[src/rtl/apb_wait_slave.sv]
// APB completer with a 16-word register bank, programmable wait states,
// a read-only completed-transfer counter and PSLVERR on bad accesses.
module apb_wait_slave #(
  parameter logic [31:0] BASE_ADDR    = 32'h0000_0000,
  parameter logic [3:0]  WAIT_DEFAULT = 4'd2
) (
  input  logic        Pclk,
  input  logic        Preset,
  input  logic        Psel,
  input  logic        Penable,
  input  logic        Pwrite,
  input  logic [31:0] Paddr,
  input  logic [31:0] Pwdata,
  output logic [31:0] Prdata,
  output logic        Pready,
  output logic        Pslverr
);

  localparam logic [3:0] IDX_XFER_CNT = 4'd14;
  localparam logic [3:0] IDX_WAIT_CFG = 4'd15;

  // The bus SETUP cycle is the cycle spent in S_IDLE seeing Psel && !Penable;
  // leaving it straight into S_ACCESS yields the W+2 cycle transfer.
  typedef enum logic [1:0] {
    S_IDLE   = 2'd0,
    S_ACCESS = 2'd1
  } state_t;

  state_t      r_state;
  state_t      w_state_nxt;
  logic [3:0]  r_cnt;
  logic [3:0]  w_cnt_nxt;
  logic [31:0] r_regs [0:13];
  logic [31:0] r_xfer_cnt;
  logic [3:0]  r_wait;

  logic        w_in_range;
  logic [3:0]  w_idx;
  logic        w_err;
  logic        w_pready;
  logic [31:0] w_rd_mux;

  assign w_in_range = (Paddr[31:6] == BASE_ADDR[31:6]);
  assign w_idx      = Paddr[5:2];
  assign w_err      = !w_in_range || (Pwrite && (w_idx == IDX_XFER_CNT));

  // NOTE: every signal written in always_comb gets a default first, so no
  // path through the block leaves it unassigned and infers a latch.
  always_comb begin
    w_state_nxt = r_state;
    w_cnt_nxt   = r_cnt;
    unique case (r_state)
      S_IDLE: begin
        // Penable without a preceding setup phase is ignored here.
        if (Psel && !Penable) begin
          w_state_nxt = S_ACCESS;
          w_cnt_nxt   = r_wait;
        end
      end
      S_ACCESS: begin
        if (!Psel) begin
          w_state_nxt = S_IDLE;
        end else if (Penable) begin
          if (r_cnt != 4'd0) w_cnt_nxt = r_cnt - 4'd1;
          else               w_state_nxt = S_IDLE;
        end
      end
      default: w_state_nxt = S_IDLE;
    endcase

    w_pready = !Preset && (r_state == S_ACCESS) && (r_cnt == 4'd0) && Psel && Penable;

    w_rd_mux = 32'd0;
    if (w_idx == IDX_XFER_CNT)      w_rd_mux = r_xfer_cnt;
    else if (w_idx == IDX_WAIT_CFG) w_rd_mux = {28'd0, r_wait};
    else                            w_rd_mux = r_regs[w_idx];

    Pready  = w_pready;
    Pslverr = w_pready && w_err;
    Prdata  = (w_pready && !Pwrite && !w_err) ? w_rd_mux : 32'd0;
  end

  // NOTE: sequential state uses non-blocking assignments so every flop
  // samples pre-edge values regardless of statement order.
  always_ff @(posedge Pclk) begin
    if (Preset) begin
      r_state    <= S_IDLE;
      r_cnt      <= 4'd0;
      r_xfer_cnt <= 32'd0;
      r_wait     <= WAIT_DEFAULT;
      // NOTE: the bank is small and its reset value is architecturally
      // visible, so it is cleared like ordinary flops rather than left as RAM.
      for (int i = 0; i < 14; i++) r_regs[i] <= 32'd0;
    end else begin
      r_state <= w_state_nxt;
      r_cnt   <= w_cnt_nxt;
      if (w_pready) begin
        r_xfer_cnt <= r_xfer_cnt + 32'd1;
        if (Pwrite && !w_err) begin
          if (w_idx == IDX_WAIT_CFG) r_wait         <= Pwdata[3:0];
          else                       r_regs[w_idx]  <= Pwdata;
        end
      end
    end
  end

endmodule

[config.mk]
export PLATFORM = asap7
export DESIGN_NAME = apb_wait_slave
export DESIGN_NICKNAME = d
export VERILOG_FILES = /design/src/rtl/apb_wait_slave.sv
export SDC_FILE = /design/constraint.sdc
export NUM_CORES = 1
export LEC_CHECK = 0
export BUFFER_PORTS_ARGS = -buffer_cell BUFx2_ASAP7_75t_R
export CORE_MARGIN = 2
export CORE_UTILIZATION = 40
export CORNER = TC
export CTS_CLUSTER_DIAMETER = 8
export DETAILED_ROUTE_END_ITERATION = 10
export PLACE_DENSITY = 0.59
export SYNTH_ARGS = -nofsm -noshare
export SYNTH_HDL_FRONTEND = slang
export SYNTH_SLANG_ARGS = --single-unit
[constraint.sdc]
# times in ps, capacitances in fF
create_clock -name Pclk -period 430 [get_ports Pclk]
set_input_delay 43 -clock Pclk [delete_from_list [all_inputs] [get_ports Pclk]]
set_output_delay 43 -clock Pclk [all_outputs]
set_load 10 [all_outputs]
---- Word level (Yosys, flattened, before mapping) ----
Memories as Yosys holds them, arrays and structs flattened.
Index checks and enable logic that the tools add are counted.
cells by class
  add/subtract/negate cells ............... 2
  equal/unequal tests ..................... 9
  muxes and demuxes ....................... 23
  reduce and logical (&&, ||, !) cells .... 25
operators by type and width
  kind                   number
  $mux 32                4
  $add 32x1->32 const B  1
  $reduce_or 32->1       1
  $logic_not 26->1       1
  $mux 4                 5
  $logic_and 1x1->1      10
  $eq 4x4->1 const B     2
  $mux 1                 8
  $mux 2                 4
  $ne 2x2->1 const B     4
  $pmux 4 s2             1
  $ne 3x3->1 const B     2
  $reduce_and 3->1       2
  $logic_not 1->1        5
  $reduce_and 5->1       1
  $logic_not 4->1        1
  $pmux 2 s2             1
  $reduce_bool 4->1      1
  $sub 4x1->4 const B    1
  $eq 2x1->1 const B     1
  $logic_not 2->1        1
  $reduce_bool 2->1      1
  $logic_or 1x1->1       1
word-level totals
  bits in registers ....................... 42
  RAM bits ................................ 448
  bits of input ports ..................... 69
  output and inout bits ................... 34
  word-level logic and storage cells ...... 64
  memories ................................ 1
memories
  memory  words  width  rd ports  clocked after memory_dff  write ports  RTL line  RTL
  r_regs  14     32     1         0                         14           33        logic [31:0] r_regs [0:13];

---- Longest topological paths before layout ----
Gate-level depths: netlist of the first run.
  depth in word-level cells ............... 11
  gate-level depth with buffers ........... 10
  gate-level depth less buffers ........... 6

---- Worst setup path after synthesis of the first run ----
OpenSTA, ideal clock, no wires.
  path type ............................... flip-flop to output port
  start point ............................. register r_cnt[1]
  end point ............................... output port Prdata[2]
  data arrival time ....................... 324.7 ps
  required time ........................... 387.0 ps
  setup slack ............................. 62.3 ps
  stages on the path, launching flop included .. 7
  buffers on the path ..................... 2
  path through ............................ DFFHQNx1 -> AND4x2 -> AND5x2 -> BUFx6f -> AND3x1 -> BUFx2 -> AND3x1
between the ends
  longest elaborated chain between the ends .. 7
RTL lines
  element                          RTL line  RTL
  start: declaration               31        logic [3:0] r_cnt;
  start signal: assignment         96        r_cnt <= w_cnt_nxt;
  $logic_not 4->1                  71        w_pready = !Preset && (r_state == S_ACCESS) && (r_cnt == 4'd0) && Psel && Penable;
  $logic_and 1x1->1 (3 in series)  71
  via Pready                       15        output logic Pready,
  $logic_and 1x1->1 (2 in series)  80        Prdata = (w_pready && !Pwrite && !w_err) ? w_rd_mux : 32'd0;
  $mux 32                          80
  end: declaration                 14        output logic [31:0] Prdata,
The timed path passes the listed nets, and every way through them passes these cells.

---- Worst setup path in the final report of the first run ----
  start point ............................. input port Paddr[2]
  end point ............................... output port Prdata[1]
between the ends
  longest elaborated chain between the ends .. 6
  elaborated cells between the ends (all ways) .. 10
  classes of those cells .................. eq/ne (2); mux (3); reduce/logical (4); memory (1)
RTL lines
  element                                                RTL line  RTL
  start: declaration                                     12        input logic [31:0] Paddr,
  branches (longest 5 deep; another with $mem_v2 14x32)  -
  $mux 32 *                                              80
Every way passes the cells marked *.

==> results.sh, run 1 <==
export IMPL_setup_tns_final_ps=0
export IMPL_crit_path_cell_trace="BUFx8, INVx3, AND4x1, NOR3x1, AND3x4, BUFx6f, OA211x2, BUFx2"
export IMPL_timing_final_hold_violations=0
export IMPL_fillerInstances=4358
export IMPL_rsz0062_at_grt="no"
export IMPL_detail_route_drc_violations=0
export IMPL_initial_core_util=0.404
export IMPL_number_of_buffers_and_inverters_on_the_critical_path=4
export IMPL_netSwitchingPower_uw=698
export IMPL_floorplan_io_pins=103
export IMPL_cts_root_to_sink_buffers=3
export IMPL_drtAntennaViolNets=0
export IMPL_cpMaxStageDelayCell="AND4x1_ASAP7_75t_R"
export IMPL_totalWireLength_mm=8.50
export IMPL_worstHoldEndpoint="r_regs[2][31]"
export IMPL_num_antenna_cells=0
export IMPL_place_detailed_instances=2950
export IMPL_grt_max_degree=112
export IMPL_yosys_register_bits=489
export IMPL_yosysSeqAreaShare=0.378
export IMPL_hp_start="Pwdata[31]"
export IMPL_period_minus_slack_ps=419
export IMPL_cts_reportedPaths_clkPinSlew_ps=19
export IMPL_via_count=25276
export IMPL_detailed_route_vias_per_instance=8.27
export IMPL_postSynthNetCount=2820
export IMPL_crit_type="primary input to primary output"
export IMPL_cts_bufs_inserted=35
export IMPL_highest_attainable_clock_frequency_mhz=2390
export IMPL_violations="slew limit"
export IMPL_layout_drive_gt1_share=0.278
export IMPL_ir_worst_vdd_v=0.00291
export IMPL_p_sw_frac=0.244
export IMPL_slew_violations=38
export IMPL_final_gp_congestion=0.546
export IMPL_r2r_start="r_cnt[1]"
export IMPL_status="finished, violations left"
export IMPL_mappedNetlistArea_um2=377
export IMPL_worst_path_largest_cell_delay_ps=53
export IMPL_area_growth_synth_to_final_pct=6.15
export IMPL_p_leak_nw=386
export IMPL_timing_critical_path_from_type="primary input"
export IMPL_final_common_cell="DFFHQNx1_ASAP7_75t_R"
export IMPL_first_global_vias=22593
export IMPL_worst_skew_pair_late_latency_ps=93
export IMPL_global_route_usage_total=0.0819
export IMPL_die_h_um=34.7
export IMPL_ff2ff_setup_slack_ps=34
export IMPL_timing_max_slew_rel_slack=-0.0999
export IMPL_critical_path_arrival_ps=376
export IMPL_worst_ep_required_time_ps=387
export IMPL_p_int_mw=2.16
export IMPL_placementRows=113
export IMPL_worstHoldPathCells=3
export IMPL_commonest_non_fill_non_tap_cells_in_the_layout="DFFHQNx1_ASAP7_75t_R (489), AO21x1_ASAP7_75t_R (402), NOR3x1_ASAP7_75t_R (356), OA211x2_ASAP7_75t_R (218), INVx1_ASAP7_75t_R (211)"
export IMPL_number_of_sinks_on_the_clock_net=489
export IMPL_detailedRoute_firstPassIterationCount=4
export IMPL_hold_path_class="primary input to register"
export IMPL_syn_inst=2751
export IMPL_clockRootBuffer="BUFx8_ASAP7_75t_R"
export IMPL_drv_max_cap_violation_count=0
export IMPL_end_kind="primary output"
export IMPL_post_route_skew_ps=8.62
export IMPL_grt_remaining_overflow=0
export IMPL_ctsHtreeMaxLevel=2
export IMPL_floorplan_die_width_um=34.7
export IMPL_power_density_nw_per_um2=7150
export IMPL_p_seq_frac=0.472
export IMPL_ys_warn_count=3
export IMPL_cp_top_family="buffers and inverters"
export IMPL_count_of_placed_standard_cells_in_the_final_layout_fillers_left_out=3058
export IMPL_startpoint="Paddr[2]"
export IMPL_cts_tree="done"
export IMPL_average_size_of_a_mapped_cell_um2=0.137
export IMPL_timing_reg2reg_worst_path_depth=8
export IMPL_slew_at_the_pin_with_the_worst_max_slew_slack_ps=352
export IMPL_io_port_bufs=100
export IMPL_pwr_share_clk=0.446
export IMPL_netlist_cell_type_count=35
export IMPL_comb_power_share=0.082
export IMPL_first_iter_violations=578
export IMPL_final_net_count=2818
export IMPL_wire_per_inst_um=2.78
export IMPL_first_pass_grt_wire_length_mm=12.6
export IMPL_dpl_hpwl_mm=5.51
export IMPL_post_route_period_util=0.975
export IMPL_crit_fanout=42
export IMPL_core_area_um2=934
export IMPL_crit_reg2reg_capture="r_regs[8][29]"
export IMPL_die_area_um2=1200
export IMPL_final_setup_viol_count=0
layout make-up:
type | count | area [um^2] | share of cell area
timing repair buffer | 251 | 26.3 | 0.0658
multi-input combinational | 1758 | 196 | 0.491
clock inverter | 15 | 2.86 | 0.00714
sequential | 489 | 143 | 0.356
tap | 283 | 8.25 | 0.0206
inverter | 214 | 9.43 | 0.0236
clock buffer | 48 | 14.2 | 0.0355
logic make-up after synthesis:
logic type             count (synthesis)  synth area share
flip-flops                           489             0.378
AO/OA/AOI/OAI                        920             0.250
buffers and inverters                504             0.101
AND/OR/NAND/NOR                      816             0.261
XOR/XNOR                              22           0.00936
worst max-delay path by stage:
stage / end / cells after the start
floorplan: Prdata[2] / 6
global placement: r_regs[2][26] / 9
detailed placement: r_regs[5][29] / 10
CTS: Prdata[30] / 6
global route: Prdata[16] / 6
finish: Prdata[1] / 8
stage by stage:
| stage | setup slack [ps] | power, mW | util | hold slack (ps) | instance area [um^2] |
|---|---|---|---|---|---|
| floorplan | 62.3 | 1.58 | - | 44.9 | 377 |
| global placement | 20.6 | 1.62 | 0.405 | 66.7 | 378 |
| detailed placement | 19.4 | 1.62 | 0.405 | 66.4 | 378 |
| CTS | 1.56 | 2.87 | 0.427 | 4.02 | 399 |
| global route | 2.30 | 2.92 | 0.428 | 2.98 | 400 |
| finish | 10.8 | 2.86 | 0.428 | 10.0 | 400 |
synth_stat cells (all sizes together):
| cell type | instances | area share |
|---|---|---|
| NOR3 | 356 | 0.15 |
| AND3 | 51 | 0.012 |
| NAND2 | 208 | 0.048 |
| OAI22 | 23 | 0.0089 |
| OR2 | 11 | 0.0026 |
| AND4 | 18 | 0.0050 |
| AOI22 | 4 | 0.0015 |
| XOR2 | 4 | 0.0017 |
| NOR2 | 19 | 0.0044 |
| DFFHQN | 489 | 0.38 |
| OAI21 | 108 | 0.033 |
| AOI21 | 5 | 0.0015 |
| OR4 | 17 | 0.0046 |
| NAND3 | 3 | 0.0013 |
| OA21 | 133 | 0.036 |
| AND5 | 3 | 0.0014 |
| AOI211 | 1 | 0.00046 |
| AO221 | 2 | 0.00077 |
| OR3 | 78 | 0.018 |
| XNOR2 | 18 | 0.0077 |
| OR5 | 1 | 0.00031 |
| BUF | 290 | 0.076 |
| AO32 | 11 | 0.0034 |
| AO21 | 415 | 0.097 |
| OA211 | 218 | 0.067 |
| AND2 | 51 | 0.012 |
| INV | 214 | 0.025 |
state kept, by name, indices dropped and copies added (netlist names):
name / count
r_cnt: 4
r_regs: 448
r_state: 1
r_wait: 4
r_xfer_cnt: 32
routing by layer:
metal | wire (um) | GRT usage | up-vias
M4 | 801 | 0.0197 | 115
M2 | 3490 | 0.200 | 14426
M3 | 4070 | 0.167 | 1204
M7 | 0 | 0 | -
M6 | 0 | 0 | 0
M1 | - | - | 9531
M5 | 141 | 0.0103 | 0
power groups by stage:
stage / Clock (mW) / Combinational [mW] / Sequential (mW)
floorplan: 0 / 0.181 / 1.40
global placement: 0 / 0.222 / 1.40
detailed placement: 0 / 0.223 / 1.40
CTS: 1.28 / 0.231 / 1.35
global route: 1.33 / 0.245 / 1.35
finish: 1.28 / 0.235 / 1.35
worst reg2reg max path: stages (launching register included):
cell	delay, ps
DFFHQNx1_ASAP7_75t_R	59
AND4x2_ASAP7_75t_R	46
AND5x2_ASAP7_75t_R	38
BUFx3_ASAP7_75t_R	29
AND2x4_ASAP7_75t_R	35
AND4x1_ASAP7_75t_R	49
BUFx24_ASAP7_75t_R	38
NOR3x1_ASAP7_75t_R	66
AO21x1_ASAP7_75t_R	28
timing repair:
item	CTS	global route
setup buffers	4	2
hold buffers	37	0
resized for setup	13	28
pin swaps	1	1
hold endpoints to repair	439	0
endpoints found under the setup margin	32	25
cloned	0	1
(Power assumes the default switching activity.)
==> run 2: changes to the inputs <==
--- a/config.mk
+++ b/config.mk
@@ -11,6 +11,7 @@
 export CORNER = TC
 export CTS_CLUSTER_DIAMETER = 8
 export DETAILED_ROUTE_END_ITERATION = 10
+export GPL_TIMING_DRIVEN = 0
 export PLACE_DENSITY = 0.59
 export SYNTH_ARGS = -nofsm -noshare
 export SYNTH_HDL_FRONTEND = slang
==> run 2 against run 1 <==
Net effect:
- hold slack worse by 0.94 ps
- critical path depth is the same
- clock power grew 5%
- the flow finishes with violations (setup timing)
- sequential power about the same
- non-clock buffer count rose by 214
- via count is 7.0% higher
- global-route usage up 2.0 points
- largest cell class unchanged
- clock-buffer cell count rose by 3
- combinational power up 14%
- clock skew shrank 0.29 ps
- die area unchanged
==> results.sh, run 2 (same netlist as run 1, synthesis figures left out) <==
export IMPL_status="finished, violations left"
export IMPL_violations="setup timing"
export IMPL_final_net_count=3036
export IMPL_registers_top_by_ff_count="r_regs"
export IMPL_grt_max_degree=21
export IMPL_grt_util_m3=0.214
export IMPL_detail_route_drc_violations=0
export IMPL_die_area_um2=1200
export IMPL_global_route_usage_total=0.102
export IMPL_slew_violations=0
export IMPL_hold_path_class="primary input to register"
export IMPL_gr_usage_m2=0.243
export IMPL_timing_max_slew_rel_slack=0.699
export IMPL_setup_tns_final_ps=-0.615
export IMPL_grt_remaining_overflow=0
export IMPL_wl_m2_mm=4.21
export IMPL_first_global_vias=24251
export IMPL_timing_final_hold_violations=0
export IMPL_post_route_skew_ps=8.33
export IMPL_io_port_bufs=98
export IMPL_highest_attainable_clock_frequency_mhz=2320
export IMPL_critical_path_arrival_ps=388
export IMPL_crit_fanout=10
export IMPL_cts_reportedPaths_clkPinSlew_ps=15
export IMPL_die_h_um=34.7
export IMPL_most_used_routing_layer="M2"
export IMPL_number_of_sinks_on_the_clock_net=489
export IMPL_rsz0062_at_grt="yes"
export IMPL_wire_per_inst_um=3.22
export IMPL_ir_worst_vdd_v=0.00392
export IMPL_largest_registers="r_regs: 448 flops, r_xfer_cnt: 32 flops"
export IMPL_area_growth_synth_to_final_pct=11.3
export IMPL_p_leak_nw=419
export IMPL_clockRootBuffer="BUFx8_ASAP7_75t_R"
export IMPL_totalWireLength_mm=10.6
export IMPL_slew_at_the_pin_with_the_worst_max_slew_slack_ps=96.4
export IMPL_floorplan_die_width_um=34.7
export IMPL_drv_max_cap_violation_count=0
export IMPL_cts_root_to_sink_buffers=3
export IMPL_cts_tree="done"
export IMPL_post_route_period_util=1.00
export IMPL_post_layout_utilization_of_the_core=0.449
export IMPL_crit_type="primary input to primary output"
export IMPL_ff2ff_setup_slack_ps=47
export IMPL_detailedRoute_firstPassIterationCount=4
export IMPL_commonest_non_fill_non_tap_cells_in_the_layout="DFFHQNx1_ASAP7_75t_R (489), AO21x1_ASAP7_75t_R (402), BUFx2_ASAP7_75t_R (356), NOR3x1_ASAP7_75t_R (356), OA211x2_ASAP7_75t_R (218)"
export IMPL_drtAntennaViolNets=0
export IMPL_final_setup_viol_count=1
export IMPL_m3WireLength_mm=5.18
export IMPL_core_area_um2=934
export IMPL_timing_critical_path_from_type="primary input"
export IMPL_end_kind="primary output"
export IMPL_first_iter_violations=551
export IMPL_dr_wl_m4_um=943
export IMPL_via_count=27040
export IMPL_floorplan_io_pins=103
export IMPL_final_common_cell="DFFHQNx1_ASAP7_75t_R"
export IMPL_initial_core_util=0.404
export IMPL_layout_drive_gt1_share=0.332
export IMPL_num_antenna_cells=0
export IMPL_grt_use_m4=0.0187
export IMPL_post_route_worst_setup_slack_ps=-0.615
export IMPL_period_minus_slack_ps=431
export IMPL_first_pass_grt_wire_length_mm=15.0
export IMPL_placementRows=113
export IMPL_worst_skew_pair_late_latency_ps=95
export IMPL_detailed_route_vias_per_instance=8.24
export IMPL_worst_ep_required_time_ps=387
export IMPL_ctsHtreeMaxLevel=2
export IMPL_dpl_hpwl_mm=8.06
export IMPL_cts_bufs_inserted=39
export IMPL_final_gp_congestion=0.612
export IMPL_power_density_nw_per_um2=7050
export IMPL_largest_reg_flops=448
[run 2: layer usage]
layer  vias up  part of all wire
M1        9971                 -
M2       15349              0.40
M3        1559              0.49
M4         161             0.089
M5           0             0.021
M6           0                 0
M7           -                 0
[run 2: report_power, final]
| group | internal, mW | switching (mW) |
|---|---|---|
| registers | 1.35 | 0.000568 |
| clock network | 0.751 | 0.584 |
| logic | 0.0953 | 0.173 |
[run 2: path summary, 6_finish.rpt]
path / start / to / cells after the start
worst min register to register: r_regs[11][20] / r_regs[11][20] / 2
worst max-delay path: Paddr[2] / Prdata[1] / 8
worst max register to register: r_cnt[2] / r_regs[5][29] / 9
worst min-delay path: Pwdata[0] / r_wait[0] / 3
[run 2: per-stage QoR]
stage / power, mW / instance area, um^2 / instances / hold slack, ps / setup WS, ps
after floorplan: 1.58 / 377 / 2751 / 44.9 / 62.3
after global placement: 1.65 / 392 / 3132 / 68.4 / -20.1
after detailed placement: 1.65 / 392 / 3132 / 68.6 / -20.0
after CTS: 2.96 / 420 / 3280 / 0.0422 / -6.46
after global routing: 3.01 / 420 / 3280 / 3.85 / -4.13
final: 2.96 / 420 / 3280 / 9.09 / -0.615
[run 2: timing repair]
| item | CTS | global route |
|---|---|---|
| resized for setup | 106 | 2 |
| cloned | 2 | 0 |
| setup buffers | 5 | 0 |
| hold buffers | 70 | 1 |
| pin swaps | 3 | 1 |
| hold endpoints to repair | 134 | 1 |
| setup endpoints to repair | 32 | 32 |
[run 2: critical path, stage by stage]
cell and delay [ps]:
BUFx2_ASAP7_75t_R 25, BUFx2_ASAP7_75t_R 43, BUFx2_ASAP7_75t_R 48, BUFx2_ASAP7_75t_R 56, AO221x1_ASAP7_75t_R 49, AO32x1_ASAP7_75t_R 32
OA211x2_ASAP7_75t_R 37, BUFx2_ASAP7_75t_R 39
[run 2: layout make-up]
| class | instances | area (um^2) |
|---|---|---|
| multi-input cells | 1758 | 197 |
| clock inverters | 20 | 4.05 |
| repair buffers | 176 | 15.0 |
| well taps | 283 | 8.25 |
| inverters | 214 | 9.39 |
| flip-flops and latches | 489 | 143 |
| clock buffers | 51 | 14.6 |
| fillers | 4515 | 515 |
| plain buffers | 289 | 29.0 |
